==> src/rtl/uart_rx_pkg.sv <==
`default_nettype none
// ============================================================================
// Module      : uart_rx_pkg
// Description : Shared definitions for the UART receiver frame sequencer:
//               FSM state encoding, the legal oversampling ratios expressed
//               as Prescale values, and the default frame data width.
// Revision    : 1.0 - initial release
// ============================================================================
package uart_rx_pkg;

    // Default number of data bits per frame
    localparam int c_DEFAULT_DATA_W = 8;

    // Legal Prescale settings (bit period minus 1) for 8x, 16x, 32x sampling
    localparam int c_PRESCALE_X8  = 7;
    localparam int c_PRESCALE_X16 = 15;
    localparam int c_PRESCALE_X32 = 31;

    // Frame sequencer states, 3-bit binary
    typedef enum logic [2:0] {
        IDLE   = 3'd0,
        START  = 3'd1,
        DATA   = 3'd2,
        PARITY = 3'd3,
        STOP   = 3'd4
    } uart_rx_state_e;

endpackage : uart_rx_pkg
`default_nettype wire

==> src/rtl/uart_rx_fsm_if.sv <==
`default_nettype none
// ============================================================================
// Module      : uart_rx_fsm_if
// Description : Signal bundle between the UART RX frame sequencer and its
//               neighbours (edge/bit counter, sampler, deserializer,
//               start/parity/stop checkers).
//   slave  modport : the sequencer itself
//   master modport : the surrounding RX top level
//   Inputs to sequencer : RX_IN, PAR_EN, Prescale, bit_cnt, edge_cnt,
//                         strt_glitch, par_err, stp_err
//   Outputs of sequencer: enable, dat_samp_en, deser_en, strt_chk_en,
//                         par_chk_en, stp_chk_en, data_valid
//                         (+ parity_error, framing_error when
//                          UART_RX_FSM_ERR_FLAGS_EN is defined)
// Revision    : 1.0 - initial release
// ============================================================================
interface uart_rx_fsm_if #(
    parameter int PRESCALE_W = 5,
    parameter int BIT_CNT_W  = 4
);
    logic                  RX_IN;
    logic                  PAR_EN;
    logic [PRESCALE_W-1:0] Prescale;
    logic [BIT_CNT_W-1:0]  bit_cnt;
    logic [PRESCALE_W-1:0] edge_cnt;
    logic                  strt_glitch;
    logic                  par_err;
    logic                  stp_err;

    logic                  enable;
    logic                  dat_samp_en;
    logic                  deser_en;
    logic                  strt_chk_en;
    logic                  par_chk_en;
    logic                  stp_chk_en;
    logic                  data_valid;

`ifdef UART_RX_FSM_ERR_FLAGS_EN
    logic                  parity_error;
    logic                  framing_error;

    modport slave (
        input  RX_IN, PAR_EN, Prescale, bit_cnt, edge_cnt,
               strt_glitch, par_err, stp_err,
        output enable, dat_samp_en, deser_en, strt_chk_en,
               par_chk_en, stp_chk_en, data_valid,
               parity_error, framing_error
    );

    modport master (
        output RX_IN, PAR_EN, Prescale, bit_cnt, edge_cnt,
               strt_glitch, par_err, stp_err,
        input  enable, dat_samp_en, deser_en, strt_chk_en,
               par_chk_en, stp_chk_en, data_valid,
               parity_error, framing_error
    );
`else
    modport slave (
        input  RX_IN, PAR_EN, Prescale, bit_cnt, edge_cnt,
               strt_glitch, par_err, stp_err,
        output enable, dat_samp_en, deser_en, strt_chk_en,
               par_chk_en, stp_chk_en, data_valid
    );

    modport master (
        output RX_IN, PAR_EN, Prescale, bit_cnt, edge_cnt,
               strt_glitch, par_err, stp_err,
        input  enable, dat_samp_en, deser_en, strt_chk_en,
               par_chk_en, stp_chk_en, data_valid
    );
`endif

endinterface : uart_rx_fsm_if
`default_nettype wire

==> src/rtl/uart_rx_fsm.sv <==
`default_nettype none
// ============================================================================
// Module      : uart_rx_fsm
// Description : UART receiver frame sequencer. Detects the start condition,
//               gates the external edge/bit counter, schedules the sampler,
//               deserializer and start/parity/stop checkers at fixed edge
//               positions and pulses data_valid for every error-free frame.
// Ports       :
//   uart_rx_fsm_clk  in  clock
//   uart_rx_fsm_rst  in  asynchronous reset, active-low
//   rx_if            uart_rx_fsm_if.slave bundle (see interface header)
// Optional    : UART_RX_FSM_ERR_FLAGS_EN adds parity_error / framing_error
//               one-cycle pulses on the interface.
// Revision    : 1.0 - initial release
// ============================================================================
module uart_rx_fsm
    import uart_rx_pkg::*;
#(
    parameter int DATA_W     = c_DEFAULT_DATA_W,
    parameter int PRESCALE_W = 5,
    parameter int BIT_CNT_W  = 4
) (
    input  wire          uart_rx_fsm_clk,
    input  wire          uart_rx_fsm_rst,
    uart_rx_fsm_if.slave rx_if
);

    localparam logic [BIT_CNT_W-1:0]  c_LAST_DATA_BIT = BIT_CNT_W'(DATA_W);
    localparam logic [PRESCALE_W-1:0] c_ONE           = PRESCALE_W'(1);
    localparam logic [PRESCALE_W-1:0] c_TWO           = PRESCALE_W'(2);

    uart_rx_state_e state_q, state_d;
    logic par_en_q,      par_en_d;
    logic enable_q,      enable_d;
    logic dat_samp_en_q, dat_samp_en_d;
    logic deser_en_q,    deser_en_d;
    logic strt_chk_en_q, strt_chk_en_d;
    logic par_chk_en_q,  par_chk_en_d;
    logic stp_chk_en_q,  stp_chk_en_d;
    logic data_valid_q,  data_valid_d;
`ifdef UART_RX_FSM_ERR_FLAGS_EN
    logic parity_error_q,  parity_error_d;
    logic framing_error_q, framing_error_d;
`endif

    logic [PRESCALE_W-1:0] w_mid;
    logic [PRESCALE_W-1:0] w_edge_nxt;
    logic                  w_bit_end;
    logic                  w_active_nxt;
    logic                  w_samp_win;
    logic                  w_strobe_pos;

    assign w_mid     = rx_if.Prescale >> 1;
    assign w_bit_end = enable_q && (rx_if.edge_cnt == rx_if.Prescale);

    // All outputs are registered, yet must be visible while the counter
    // shows the target edge. Decode against the counter value for the next
    // cycle instead: the counter clears while enable is low and wraps at
    // bit_end, otherwise it advances by one.
    assign w_edge_nxt = !enable_q  ? '0 :
                        w_bit_end  ? '0 :
                        rx_if.edge_cnt + c_ONE;

    assign w_samp_win   = (w_edge_nxt >= (w_mid - c_ONE)) &&
                          (w_edge_nxt <= (w_mid + c_ONE));
    assign w_strobe_pos = (w_edge_nxt == (w_mid + c_TWO));

    // ------------------------------------------------------------------
    // Next-state and output decode
    // ------------------------------------------------------------------
    always_comb begin
        state_d         = state_q;
        par_en_d        = par_en_q;
        data_valid_d    = 1'b0;
`ifdef UART_RX_FSM_ERR_FLAGS_EN
        parity_error_d  = 1'b0;
        framing_error_d = 1'b0;
`endif

        case (state_q)
            IDLE: begin
                if (!rx_if.RX_IN) begin
                    state_d  = START;
                    par_en_d = rx_if.PAR_EN;
                end
            end
            START: begin
                if (w_bit_end) begin
                    state_d = rx_if.strt_glitch ? IDLE : DATA;
                end
            end
            DATA: begin
                if (w_bit_end && (rx_if.bit_cnt == c_LAST_DATA_BIT)) begin
                    state_d = par_en_q ? PARITY : STOP;
                end
            end
            PARITY: begin
                if (w_bit_end) begin
                    if (rx_if.par_err) begin
                        state_d = IDLE;
`ifdef UART_RX_FSM_ERR_FLAGS_EN
                        parity_error_d = 1'b1;
`endif
                    end else begin
                        state_d = STOP;
                    end
                end
            end
            STOP: begin
                if (w_bit_end) begin
                    state_d      = IDLE;
                    data_valid_d = !rx_if.stp_err;
`ifdef UART_RX_FSM_ERR_FLAGS_EN
                    framing_error_d = rx_if.stp_err;
`endif
                end
            end
            default: begin
                state_d = IDLE;
            end
        endcase

        // Counter enable follows the state it will be in next cycle, so
        // it rises together with START and falls together with IDLE.
        w_active_nxt  = (state_d != IDLE);
        enable_d      = w_active_nxt;
        dat_samp_en_d = w_active_nxt && w_samp_win;

        // The states are mutually exclusive, so at most one strobe fires.
        strt_chk_en_d = w_strobe_pos && (state_d == START);
        deser_en_d    = w_strobe_pos && (state_d == DATA);
        par_chk_en_d  = w_strobe_pos && (state_d == PARITY);
        stp_chk_en_d  = w_strobe_pos && (state_d == STOP);
    end

    // ------------------------------------------------------------------
    // State and output registers
    // ------------------------------------------------------------------
    always_ff @(posedge uart_rx_fsm_clk or negedge uart_rx_fsm_rst) begin
        if (!uart_rx_fsm_rst) begin
            state_q         <= IDLE;
            par_en_q        <= 1'b0;
            enable_q        <= 1'b0;
            dat_samp_en_q   <= 1'b0;
            deser_en_q      <= 1'b0;
            strt_chk_en_q   <= 1'b0;
            par_chk_en_q    <= 1'b0;
            stp_chk_en_q    <= 1'b0;
            data_valid_q    <= 1'b0;
`ifdef UART_RX_FSM_ERR_FLAGS_EN
            parity_error_q  <= 1'b0;
            framing_error_q <= 1'b0;
`endif
        end else begin
            state_q         <= state_d;
            par_en_q        <= par_en_d;
            enable_q        <= enable_d;
            dat_samp_en_q   <= dat_samp_en_d;
            deser_en_q      <= deser_en_d;
            strt_chk_en_q   <= strt_chk_en_d;
            par_chk_en_q    <= par_chk_en_d;
            stp_chk_en_q    <= stp_chk_en_d;
            data_valid_q    <= data_valid_d;
`ifdef UART_RX_FSM_ERR_FLAGS_EN
            parity_error_q  <= parity_error_d;
            framing_error_q <= framing_error_d;
`endif
        end
    end

    assign rx_if.enable      = enable_q;
    assign rx_if.dat_samp_en = dat_samp_en_q;
    assign rx_if.deser_en    = deser_en_q;
    assign rx_if.strt_chk_en = strt_chk_en_q;
    assign rx_if.par_chk_en  = par_chk_en_q;
    assign rx_if.stp_chk_en  = stp_chk_en_q;
    assign rx_if.data_valid  = data_valid_q;
`ifdef UART_RX_FSM_ERR_FLAGS_EN
    assign rx_if.parity_error  = parity_error_q;
    assign rx_if.framing_error = framing_error_q;
`endif

endmodule : uart_rx_fsm
`default_nettype wire

==> src/flat_wrapper.sv <==
// flat-port wrapper written by rule: the top's interface ports become plain ports
module uart_rx_fsm_flat import uart_rx_pkg::*;
#(
    parameter int DATA_W     = c_DEFAULT_DATA_W,
    parameter int PRESCALE_W = 5,
    parameter int BIT_CNT_W  = 4
)
  (uart_rx_fsm_clk, uart_rx_fsm_rst, rx_if_RX_IN, rx_if_PAR_EN, rx_if_Prescale, rx_if_bit_cnt, rx_if_edge_cnt, rx_if_strt_glitch, rx_if_par_err, rx_if_stp_err, rx_if_enable, rx_if_dat_samp_en, rx_if_deser_en, rx_if_strt_chk_en, rx_if_par_chk_en, rx_if_stp_chk_en, rx_if_data_valid);
  uart_rx_fsm_if #(.PRESCALE_W(PRESCALE_W), .BIT_CNT_W(BIT_CNT_W)) rx_if_i ();
  input  wire uart_rx_fsm_clk;
  input  wire uart_rx_fsm_rst;
  input wire logic [$bits(rx_if_i.RX_IN)-1:0] rx_if_RX_IN;
  input wire logic [$bits(rx_if_i.PAR_EN)-1:0] rx_if_PAR_EN;
  input wire logic [$bits(rx_if_i.Prescale)-1:0] rx_if_Prescale;
  input wire logic [$bits(rx_if_i.bit_cnt)-1:0] rx_if_bit_cnt;
  input wire logic [$bits(rx_if_i.edge_cnt)-1:0] rx_if_edge_cnt;
  input wire logic [$bits(rx_if_i.strt_glitch)-1:0] rx_if_strt_glitch;
  input wire logic [$bits(rx_if_i.par_err)-1:0] rx_if_par_err;
  input wire logic [$bits(rx_if_i.stp_err)-1:0] rx_if_stp_err;
  output wire logic [$bits(rx_if_i.enable)-1:0] rx_if_enable;
  output wire logic [$bits(rx_if_i.dat_samp_en)-1:0] rx_if_dat_samp_en;
  output wire logic [$bits(rx_if_i.deser_en)-1:0] rx_if_deser_en;
  output wire logic [$bits(rx_if_i.strt_chk_en)-1:0] rx_if_strt_chk_en;
  output wire logic [$bits(rx_if_i.par_chk_en)-1:0] rx_if_par_chk_en;
  output wire logic [$bits(rx_if_i.stp_chk_en)-1:0] rx_if_stp_chk_en;
  output wire logic [$bits(rx_if_i.data_valid)-1:0] rx_if_data_valid;
  assign rx_if_i.RX_IN = rx_if_RX_IN;
  assign rx_if_i.PAR_EN = rx_if_PAR_EN;
  assign rx_if_i.Prescale = rx_if_Prescale;
  assign rx_if_i.bit_cnt = rx_if_bit_cnt;
  assign rx_if_i.edge_cnt = rx_if_edge_cnt;
  assign rx_if_i.strt_glitch = rx_if_strt_glitch;
  assign rx_if_i.par_err = rx_if_par_err;
  assign rx_if_i.stp_err = rx_if_stp_err;
  assign rx_if_enable = rx_if_i.enable;
  assign rx_if_dat_samp_en = rx_if_i.dat_samp_en;
  assign rx_if_deser_en = rx_if_i.deser_en;
  assign rx_if_strt_chk_en = rx_if_i.strt_chk_en;
  assign rx_if_par_chk_en = rx_if_i.par_chk_en;
  assign rx_if_stp_chk_en = rx_if_i.stp_chk_en;
  assign rx_if_data_valid = rx_if_i.data_valid;
  uart_rx_fsm #(.DATA_W(DATA_W), .PRESCALE_W(PRESCALE_W), .BIT_CNT_W(BIT_CNT_W)) u_core (.uart_rx_fsm_clk(uart_rx_fsm_clk), .uart_rx_fsm_rst(uart_rx_fsm_rst), .rx_if(rx_if_i));
endmodule
==> config.mk <==
export PLATFORM = ihp-sg13g2
export DESIGN_NAME = uart_rx_fsm_flat
export DESIGN_NICKNAME = d
export VERILOG_FILES = /design/src/rtl/uart_rx_pkg.sv /design/src/rtl/uart_rx_fsm_if.sv /design/src/rtl/uart_rx_fsm.sv /design/src/flat_wrapper.sv
export SDC_FILE = /design/constraint.sdc
export NUM_CORES = 1
export LEC_CHECK = 0
export ABC_AREA = 1
export BUFFER_PORTS_ARGS = -buffer_cell sg13g2_buf_2
export CAP_MARGIN = 20
export CORE_UTILIZATION = 48
export CTS_CLUSTER_SIZE = 5
export DETAILED_ROUTE_END_ITERATION = 12
export HOLD_SLACK_MARGIN = 0.03
export PLACE_DENSITY_LB_ADDON = 0.1
export RECOVER_POWER = 100
export SLEW_MARGIN = 20
export SYNTH_ARGS = -nofsm -noshare
export SYNTH_HDL_FRONTEND = slang
export SYNTH_SLANG_ARGS = --single-unit
export TNS_END_PERCENT = 100
==> constraint.sdc <==
create_clock -name uart_rx_fsm_clk -period 3.3 [get_ports uart_rx_fsm_clk]
set_input_delay 0.66 -clock uart_rx_fsm_clk [delete_from_list [all_inputs] [get_ports uart_rx_fsm_clk]]
set_output_delay 0.66 -clock uart_rx_fsm_clk [all_outputs]
set_load 0.02 [all_outputs]
==> metrics.md, run 1 <==
| Metric | Value |
|---|---|
| RSZ-0062 raised after global routing | false |
| First-pass GRT wire length | 5.75 mm |
| Min Tclk post-route | just under 2 ns |
| Final Wtd Congestion | 0.479 |
| Final cell count without fillers | around 190 |
| Hold Violations, Final | 0 |
| Die Width | roughly 97 microns |
| Worst setup margin | ~1.3 ns |
| CTS root buf | buf_2 |
| Total GRT Usage | 0.0548 |
| Cell area power density | 228 nW/um^2 |
| Yosys top cell area share | 0.290 |
| Vias in the first global route | 1060 |
| Run status | completed |
| Cell Area, Placed | ~2100 sq um |
| Worst EP arrival | roughly 2.0 ns |
| Die Area | ~9500 sq um |
| Maximum vdd drop | about 1000 uV |
| Post-CTS Setup Inserts | 0 |
| Max-Cap Viols | 0 |
| Latest clock arrival within the worst-skew pair | 0.17 ns |
| Area leader, netlist | dfrbpq_1 |
| Final instance area | roughly 2100 sq um |
| Via density | ~5.4 |
| Number of port buffers | 27 |
| Post-synthesis register bit count | 11 |
| TritonCTS sink count | 11 |
| CTS resizes | 0 |
| Seq/Total Area, Yosys | 0.290 |
| WL/cell | 17.8 microns |
| Final period util | 0.594 |
| Synth unique cells | 26 |
| Critical path class | input port to flop |
| Pins over their fanout limit | 0 |
| TNS Setup | 0 ns |
| Row count | 16 |
| CTS tree | built |
| Share of post-route cells with drive strength above 1 | 0.161 |
| Synthesized instance count | ~160 |
| Pin count of the biggest net entering global routing | 9 |
| Area added between synthesis and finish | 12.5% |
| # DRC | 0 |
| CORE AREA | roughly 3700 sq um |
| Post-synthesis simple-gate area fraction | 0.503 |
| Fmax | 511 MHz |
| Die Span Y | 97.2 microns |
| Slew Limit Fails | 0 |
| Critical path peak fanout | 8 |
| CTS Hold Bufs | 0 |
| Clock buffer count from CTS | 3 |
| Drt pass-1 iters | 4 |
| Post-DRT Antenna Nets | 0 |
| Syn_nets | 182 |
| Hold WC Path Type | flop to flop |
| CTS max path bufs | 2 |
| Crit. End Element | flop |
| XOR/XNOR Fraction of Synth Area | 0.0859 |
| Initial Util | 0.496 |
| Main combinational cell family by area after synthesis | simple AND/OR/NAND/NOR gates |
| Setup Skew | between 0.002 and 0.003 ns |
| Pleak | ~110 nW |
| Post-Synthesis Cell Area | ~1900 sq um |
| Critical path required time | around 3.4 ns |
| ANT cells | 0 |
| Global route overflow | 0 |
| Worst-Margin Slew | 0.314 ns |
| Clock-pin slew on the worst setup and hold paths | about 0.060 ns |
| Pre-CTS worst setup slack | roughly 1.2 ns |
| Crit start category | input port |
| Vias | slightly above 1000 |
| # Taps | 0 |
| Ranking of synthesized cells by area | dfrbpq_1 29%, nand2_1 17%, nor2_1 7.0% |
| Detailed-route wire length | approximately 3.4 mm |
| Io pins | 28 |
| Final HPWL DP | ~3 mm |
| Initial antenna violation count | 0 |
| Fin nets | between 200 and 250 |
| Inst Count DP | around 190 |
| Synth Area per Inst | roughly 12 sq um |
| Htree depth | 1 |
| Final-report setup violation count | 0 |
| DR iter-0 viols | 40 |
| Compound-Gate Fraction of Synth Area | 0.0303 |
| Mux cell area share after synthesis | 0 |
| Filler Cell Count | 253 |
| Ys Warns | 1 |
| Max-slew headroom | 0.875 |
==> synthesized netlist by cell type, drive strengths merged <==
cell type	instances
nand2	48
inv	21
nor2	21
dfrbpq	11
nor2b	11
nand3	10
xnor2	6
nand4	5
nor3	5
xor2	5
buf	3
nand2b	3
o21ai	3
a21oi	2
and3	2
nand3b	2
nor4	2
a22oi	1
==> cells by family after synthesis <==
family,Yosys count
AND/OR/NAND/NOR,109
flip-flops,11
AO/OA/AOI/OAI,6
XOR/XNOR,11
buffers and inverters,24
==> power breakdown <==
group	total, mW	internal [mW]	switching (mW)
registers	0.238	0.223	0.0154
logic	0.191	0.0779	0.113
clock network	0.0465	0.0190	0.0274
==> registers in the layout (all words and copies together) (netlist names) <==
register and cells:
u_core.par_en_q 1, u_core.rx_if.dat_samp_en 1, u_core.rx_if.data_valid 1, u_core.rx_if.deser_en 1
u_core.rx_if.enable 1, u_core.rx_if.par_chk_en 1, u_core.rx_if.stp_chk_en 1, u_core.rx_if.strt_chk_en 1
u_core.state_q 3
==> cell type report <==
type / count / area (sq um) / share of cell area
clock buffers: 3 / 27.2 / 0.0130
clock inverters: 1 / 5.44 / 0.00260
multi-input cells: 126 / 1140 / 0.545
flip-flops and latches: 11 / 539 / 0.258
repair buffers: 31 / 258 / 0.123
inverters: 21 / 122 / 0.0582
==> critical path, stage by stage <==
cell and delay (ns):
buf_1 0.12, xor2_1 0.14, nor2_1 0.06, nand3_1 0.08, buf_1 0.14, buf_1 0.17
nand3_1 0.19, nand2_1 0.07, nand3_1 0.09, nor2_1 0.11, nand3_1 0.12, nor2b_1 0.07
==> path summary, 6_finish.rpt <==
| kind | slack, ns | depth (start not counted) | from | endpoint |
|---|---|---|---|---|
| min reg2reg | 0.33 | 2 | u_core.par_en_q | u_core.par_en_q |
| min in group asynchronous | 0.72 | 1 | uart_rx_fsm_rst | u_core.state_q[2] |
| max reg2reg | 1.80 | 12 | u_core.rx_if.enable | u_core.rx_if.dat_samp_en |
| max in group asynchronous | 2.29 | 2 | uart_rx_fsm_rst | u_core.rx_if.par_chk_en |
| min | 0.33 | 2 | u_core.par_en_q | u_core.par_en_q |
| max | 1.34 | 12 | rx_if_Prescale[2] | u_core.rx_if.par_chk_en |
==> metrics by stage <==
| step | power (mW) | hold slack (ns) | utilization |
|---|---|---|---|
| 2_1_floorplan | 0.386 | 0.290 | - |
| 3_3_place_gp | 0.434 | 0.309 | 0.557 |
| 3_5_place_dp | 0.440 | 0.324 | 0.557 |
| 4_1_cts | 0.484 | 0.337 | 0.565 |
| 5_1_grt | 0.514 | 0.365 | 0.558 |
| 6_report | 0.476 | 0.334 | 0.558 |
==> cell usage in the layout, fill, tap and decap left out, types with 3 or more instances in the layout <==
cell and instances:
nor3_1 4, xnor2_1 6, dfrbpq_1 11, nand2_2 3
nor2b_1 9, buf_1 13, buf_2 21, o21ai_1 3
inv_1 20, nand2_1 45, nor2_1 19, nand3_1 10
nand4_1 5, xor2_1 5, nand2b_1 3
==> per-layer routing <==
metal	wire length [microns]	global-route usage	share of wire	vias up
Metal4	143	0.00688	0.042	0
Metal5	0	0	0	-
Metal2	2060	0.158	0.60	437
Metal3	1230	0.0676	0.36	27
Metal1	-	-	-	575
No activity file was read; power rests on OpenSTA's default activity.
==> run 2, diff against run 1 <==
--- a/config.mk
+++ b/config.mk
@@ -5,7 +5,7 @@
 export SDC_FILE = /design/constraint.sdc
 export NUM_CORES = 1
 export LEC_CHECK = 0
-export ABC_AREA = 1
+export ABC_AREA = 0
 export BUFFER_PORTS_ARGS = -buffer_cell sg13g2_buf_2
 export CAP_MARGIN = 20
 export CORE_UTILIZATION = 48
==> constraint.sdc (replaced) <==
create_clock -name uart_rx_fsm_clk -period 1.72 [get_ports uart_rx_fsm_clk]
set_input_delay 0.344 -clock uart_rx_fsm_clk [delete_from_list [all_inputs] [get_ports uart_rx_fsm_clk]]
set_output_delay 0.344 -clock uart_rx_fsm_clk [all_outputs]
set_load 0.02 [all_outputs]
==> run 2 against run 1 <==
- combinational power increased by 94%
- critical path depth decreased by 3
- count of clock-buffer cells in the layout unchanged
- via count up 37%
- cell count rose by 18%
- worst hold slack got worse by 0.049 ns
- clock skew increased by 0.0049 ns
- core utilization grew 2.1 points
- die area increased by 14%
==> metrics.md, run 2 <==
| Metric | Value |
|---|---|
| Critical path peak fanout | 7 (-1) |
| Metal3 wire len | 2.30 mm (+87%) |
| Max-slew headroom | 0.913 (+0.0378) |
| Vias in the first global route | 1495 (+41%) |
| Syn_nets | 202 (+11%) |
| Setup Skew | 0.00789 ns (+0.00492 ns) |
| Run status | completed |
| Latest clock arrival within the worst-skew pair | 0.17 ns (about the same) |
| Synth Area per Inst | 12.6 sq um (+9.3%) |
| CTS tree | built |
| Critical path required time | 1.74 ns (-1.61 ns) |
| Final Wtd Congestion | 0.533 (+11%) |
| Metal4 Routed Length | 90 microns (-37%) |
| Post-DRT Antenna Nets | 0 (unchanged) |
| Max stage delay on crit path | 0.20 ns (about the same) |
| Vias | 1424 (+37%) |
| Top Layer Used | Metal4 |
| Share of post-route cells with drive strength above 1 | 0.128 (-0.0329) |
| Io pins | 28 (unchanged) |
| Sw Ratio | 0.342 (+0.0150) |
| Overall Power | 0.913 mW (+92%) |
| Detailed-route wire length | 4.89 mm (+43%) |
| ANT cells | 0 (unchanged) |
| Net switching power | 0.312 mW (+100%) |
| # Taps | 0 (unchanged) |
| Post-Synthesis Cell Area | 2280 sq um (+23%) |
| CTS Hold Bufs | 0 (unchanged) |
| CTS root buf | buf_2 |
| CTS resizes | 0 (unchanged) |
| Post-CTS Setup Inserts | 0 (unchanged) |
| Pre-CTS worst setup slack | 0.0126 ns (-1.23 ns) |
| Slew Limit Fails | 0 (unchanged) |
| Ranking of synthesized cells by area | dfrbpq_1 24%, o21ai_1 8.3%, nor2_1 5.4% |
| DR iter-0 viols | 49 (+23%) |
| Synth unique cells | 31 (+19%) |
| Number of port buffers | 27 (unchanged) |
| Final-report setup violation count | 0 (unchanged) |
| Pin count of the biggest net entering global routing | 9 (unchanged) |
| Initial antenna violation count | 0 (unchanged) |
| Min Tclk post-route | between 1.5 and 2 ns |
| # DRC | 0 (unchanged) |
| Dominant synthesized flop cell | dfrbpq_1 |
| RSZ-0062 raised after global routing | false |
| Yosys top cell area share | 0.236 (-0.0539) |
| P_int | 0.601 mW (+88%) |
| WL/cell | 21.5 microns (+21%) |
| Slowest CP cell | nand3_1 |
| Maximum vdd drop | 3150 uV (+220%) |
| TritonCTS sink count | 11 (unchanged) |
| Die Width | 104 microns (+6.9%) |
| Row count | 17 (+1) |
| Worst setup margin | 0.154 ns (-1.19 ns) |
| Cell Area, Placed | 2550 sq um (+22%) |
| Drt pass-1 iters | 4 (unchanged) |
| Die Span Y | 104 microns (+6.9%) |
| WL Metal2 | 2.50 mm (+22%) |
| Area leader, netlist | dfrbpq_1 |
| Max reg flops | 3 (unchanged) |
| Clock power share | 0.098 (about the same) |
| Most frequent cells in the layout | 32 x buf_1, 24 x buf_2, 21 x o21ai_1 |
| CTS max path bufs | 2 (unchanged) |
| Most common cell after layout, fill and taps aside | buf_1 |
| Final period util | 0.910 |
| Fmax | roughly 640 MHz |
| Critical path's top delay family | simple AND/OR/NAND/NOR gates |
| Global route overflow | 0 (unchanged) |
| Htree depth | 1 (unchanged) |
| First-pass GRT wire length | 8.42 mm (+46%) |
| Top cells by count, synth | 21 x o21ai_1, 17 x nor2_1, 12 x nand2_1 |
| Count leader, synth | o21ai_1 |
| Hold WC Path Type | input port to flop |
| Post-synthesis register bit count | 11 (unchanged) |
| Ys Warns | 1 (unchanged) |
| Hold Violations, Final | 0 (unchanged) |
| Crit-path cells | buf_2 -> xor2_1 -> nor4_2 -> buf_2 -> a21oi_2 -> a21o_1 -> a22oi_1 -> nand3_1 -> nor4_2 |
| Worst-Margin Slew | 0.219 ns (-0.0948 ns) |
| Critical path class | input port to flop |
| Via density | 6.27 (+17%) |
| Minimum hold slack | 0.285 ns (-0.0495 ns) |
| Synthesized instance count | 181 (+12%) |
| WP buf/inv | 2 (-1) |
| Total GRT Usage | 0.0663 (+0.0115) |
| Reg with most FFs | u_core.state_q |
| Final HPWL DP | 4.03 mm (+34%) |
| Logic pwr share | 0.406 (+0.005) |
| Worst EP arrival | 1.58 ns (-0.43 ns) |
| CORE AREA | 4410 sq um (+18%) |
| Final instance area | 2560 sq um (+22%) |
| Die Area | 10800 sq um (+14%) |
| Seq/Total Area, Yosys | 0.236 (-0.0539) |
| Clock-pin slew on the worst setup and hold paths | 0.07 ns (about the same) |
| Clock buffer count from CTS | 3 (unchanged) |
| Pleak | 122 nW (+15%) |
| Crit start category | input port |
| Area added between synthesis and finish | 12.0% |
| Max-Cap Viols | 0 (unchanged) |
| Pins over their fanout limit | 0 (unchanged) |
| Fin nets | 249 (+16%) |
| TNS Setup | 0 ns (unchanged) |
| Initial Util | 0.517 (+0.0214) |
| Crit. End Element | flop |
| Cell area power density | 357 nW/um^2 (+57%) |
| Sequential share of power | 0.496 (-0.005) |
-- run 2: cell count changes after synthesis, moves of 5 or more --
cell	change
nor3_1	+6
nand2_1	-32
a21o_1	+7
and2_1	+6
a221oi_1	+5
inv_1	-8
a21oi_1	+9
o21ai_1	+18
-- run 2: power groups by stage --
stage               sequential (mW)  clock (mW)  combinational (mW)
global route                  0.459       0.102               0.420
finish                        0.453      0.0890               0.371
global placement              0.460           0               0.366
CTS                           0.453      0.0931               0.375
detailed placement            0.460           0               0.373
floorplan                     0.462           0               0.253
-- run 2: layout make-up --
class	instances	area, sq um
clock buffers	3	27.2
clock inverters	1	5.44
fillers	278	1850
inverters	11	59.9
multi-input cells	148	1500
flip-flops and latches	11	539
repair buffers	53	423
-- run 2: through the flow --
step                utilization  std cells
detailed placement        0.577        223
finish                    0.580        227
floorplan                     -        181
global route              0.580        227
CTS                       0.585        227
global placement          0.577        223
-- run 2: cell families (layout without fill, tap and decap cells) --
| kind of cell | Yosys count | after routing | share of synthesized area |
|---|---|---|---|
| compound gates | 51 | 51 | 0.234 |
| xor+xnor | 9 | 9 | 0.0572 |
| buf+inv | 22 | 68 | 0.106 |
| flops | 11 | 11 | 0.236 |
| mux | 1 | 1 | 0.00795 |
| simple gates | 87 | 87 | 0.359 |
-- run 2: worst reg2reg max path, stage by stage, from the launching register on --
cell and delay, ns:
dfrbpq_1 0.29, inv_1 0.16, a21oi_2 0.17, buf_1 0.12, nand4_1 0.13, nand4_1 0.08
a22oi_1 0.14, nor4_2 0.17
-- run 2: final timing paths --
check / startpoint / endpoint / slack, ns / cells after the start
setup / recovery: rx_if_Prescale[4] / u_core.rx_if.deser_en / 0.15 / 9
hold / removal: rx_if_stp_err / u_core.rx_if.data_valid / 0.28 / 2
setup reg to reg: u_core.rx_if.enable / u_core.rx_if.deser_en / 0.31 / 7
hold reg to reg: u_core.par_en_q / u_core.par_en_q / 0.35 / 2
max in group asynchronous: uart_rx_fsm_rst / u_core.par_en_q / 1.02 / 2
min in group asynchronous: uart_rx_fsm_rst / u_core.rx_if.deser_en / 0.46 / 1
-- run 2: layer usage --
| metal | up-vias | global-route usage |
|---|---|---|
| Metal1 | 750 | - |
| Metal2 | 651 | 0.162 |
| Metal3 | 23 | 0.109 |
| Metal4 | 0 | 0 |
| Metal5 | - | 0 |
==> run 3, diff against run 2 <==
--- a/config.mk
+++ b/config.mk
@@ -7,13 +7,14 @@
 export LEC_CHECK = 0
 export ABC_AREA = 0
 export BUFFER_PORTS_ARGS = -buffer_cell sg13g2_buf_2
-export CAP_MARGIN = 20
+export CAP_MARGIN = 30
 export CORE_UTILIZATION = 48
 export CTS_CLUSTER_SIZE = 5
 export DETAILED_ROUTE_END_ITERATION = 12
 export HOLD_SLACK_MARGIN = 0.03
-export PLACE_DENSITY_LB_ADDON = 0.1
+export PLACE_DENSITY = 0.73
 export RECOVER_POWER = 100
+export REMOVE_ABC_BUFFERS = 1
 export SLEW_MARGIN = 20
 export SYNTH_ARGS = -nofsm -noshare
 export SYNTH_HDL_FRONTEND = slang
==> run 3 against run 2 <==
- flip-flop and latch count is the same
- final area is 1.3% lower
- combinational power decreased by 3%
- count of clock-buffer cells in the layout unchanged
- maximum frequency fell by 1.2%
- clock skew decreased by 0.0021 ns
- setup slack got worse by 0.019 ns
==> metrics.md, run 3 (synthesis gave the netlist of run 2 again) <==
| Metric | Value |
|---|---|
| Cell area power density | 359 nW/um^2 (+0.54%) |
| Post-CTS Setup Inserts | 0 (unchanged) |
| Crit. End Element | flop |
| Share of post-route cells with drive strength above 1 | 0.122 (-0.00558) |
| CTS root buf | buf_2 |
| Pleak | 125 nW (+2.1%) |
| First-pass GRT wire length | 8.52 mm (+1.3%) |
| Worst EP arrival | 1.63 ns (+0.05 ns) |
| Hold WC Path Type | input port to flop |
| Final Wtd Congestion | 0.504 (-5.4%) |
| Row count | 17 (unchanged) |
| Maximum vdd drop | 1580 uV (-50%) |
| Clock buffer count from CTS | 3 (unchanged) |
| CTS resizes | 0 (unchanged) |
| CTS max path bufs | 2 (unchanged) |
| RSZ-0062 raised after global routing | false |
| CTS tree | built |
| TritonCTS sink count | 11 (unchanged) |
| Initial Util | 0.517 (unchanged) |
| Drt pass-1 iters | 4 (unchanged) |
| Die Span Y | 104 microns (unchanged) |
| Total GRT Usage | 0.0673 (+0.000968) |
| Hold Violations, Final | 0 (unchanged) |
| # DRC | 0 (unchanged) |
| Area added between synthesis and finish | 10.6% |
| ANT cells | 0 (unchanged) |
| Final HPWL DP | 4.14 mm (+2.7%) |
| Fmax | 631 MHz (-1.2%) |
| Worst setup margin | 0.135 ns (-0.0191 ns) |
| Post-DRT Antenna Nets | 0 (unchanged) |
| Most frequent cells in the layout | 28 x buf_1, 21 x o21ai_1, 21 x buf_2 |
| Critical path required time | 1.76 ns (+0.02 ns) |
| Max reg flops | 3 (unchanged) |
| Top Layer Used | Metal4 |
| Worst-Margin Slew | 0.307 ns (+0.0881 ns) |
| Die Width | 104 microns (unchanged) |
| Pin count of the biggest net entering global routing | 9 (unchanged) |
| DR iter-0 viols | 182 (+270%) |
| Pre-CTS worst setup slack | 0.00751 ns (-0.00511 ns) |
| Detailed-route wire length | 4.95 mm (+1.1%) |
| Final-report setup violation count | 0 (unchanged) |
| # Taps | 0 (unchanged) |
| Global route overflow | 0 (unchanged) |
| Clock-pin slew on the worst setup and hold paths | 0.07 ns (about the same) |
| Pins over their fanout limit | 0 (unchanged) |
| Min Tclk post-route | 1.59 ns (+0.0191 ns) |
| Most common cell after layout, fill and taps aside | buf_1 |
| Metal3 wire len | 1.98 mm (-14%) |
| Metal4 Routed Length | 331 microns (+270%) |
| WL/cell | 22.4 microns (+3.9%) |
| Critical path class | input port to flop |
| Final period util | 0.922 (+0.0111) |
| Reg with most FFs | u_core.state_q |
| Die Area | 10800 sq um (unchanged) |
| Fin nets | 243 (-2.4%) |
| Crit start category | input port |
| Io pins | 28 (unchanged) |
| Slew Limit Fails | 0 (unchanged) |
| CORE AREA | 4410 sq um (unchanged) |
| TNS Setup | 0 ns (unchanged) |
| Minimum hold slack | 0.289 ns (+0.00453 ns) |
| Vias | 1466 (+2.9%) |
| Max-slew headroom | 0.878 (-0.0351) |
| Vias in the first global route | 1432 (-4.2%) |
| Setup Skew | 0.00583 ns (-0.00206 ns) |
| Max-Cap Viols | 0 (unchanged) |
| WL Metal2 | 2.64 mm (+5.4%) |
| Critical path peak fanout | 8 (+1) |
| Via density | 6.63 (+5.7%) |
| CTS Hold Bufs | 0 (unchanged) |
| Htree depth | 1 (unchanged) |
| Run status | completed |
| Latest clock arrival within the worst-skew pair | 0.17 ns (about the same) |
| Number of port buffers | 27 (unchanged) |
| Initial antenna violation count | 0 (unchanged) |
==> run 3: cell types whose count changed in the layout (fill, tap and decap cells not counted), sizes merged <==
cell | previous run | this run
buf | 56 | 50
==> run 3: stage by stage <==
step           area, sq um   util  cells  power (mW)
6_report              2520  0.572    221       0.906
3_5_place_dp          2510  0.569    217       0.821
2_1_floorplan         2100      -    170       0.691
5_1_grt               2520  0.572    221       0.976
4_1_cts               2540  0.576    221       0.912
3_3_place_gp          2510  0.569    217       0.812
==> run 3: routing by layer <==
metal   vias up  global-route usage
Metal1      738                   -
Metal2      663               0.192
Metal3       65              0.0878
Metal4        0             0.00361
Metal5        -                   0
==> run 3: worst paths after layout <==
| check | slack [ns] | endpoint | cells past startpoint | startpoint |
|---|---|---|---|---|
| worst max-delay path | 0.13 | u_core.rx_if.deser_en | 10 | rx_if_edge_cnt[2] |
| worst min-delay path | 0.29 | u_core.rx_if.data_valid | 2 | rx_if_stp_err |
| worst max register to register | 0.32 | u_core.rx_if.dat_samp_en | 7 | u_core.rx_if.enable |
| min in group asynchronous | 0.42 | u_core.rx_if.stp_chk_en | 1 | uart_rx_fsm_rst |
| worst min register to register | 0.36 | u_core.par_en_q | 2 | u_core.par_en_q |
| max in group asynchronous | 1.04 | u_core.state_q[2] | 2 | uart_rx_fsm_rst |
==> run 3: critical path, stage by stage <==
cell and delay, ns:
buf_1 0.11, xor2_1 0.13, nor4_2 0.16, buf_8 0.12, buf_1 0.11, nor3_1 0.07, a221oi_1 0.11, and4_1 0.17
nand3_1 0.17, nor4_2 0.14
==> run 3: area by class of cell <==
type / instances / area (sq um)
fillers: 280 / 1890
multi-input cells: 148 / 1500
flip-flops and latches: 11 / 539
repair buffers: 47 / 390
inverters: 11 / 59.9
clock buffers: 3 / 27.2
clock inverters: 1 / 5.44
==> run 3: power breakdown <==
group | internal, mW | switching [mW]
clock network | 0.0367 | 0.0557
logic | 0.139 | 0.221
registers | 0.416 | 0.0381
total | 0.591 | 0.315
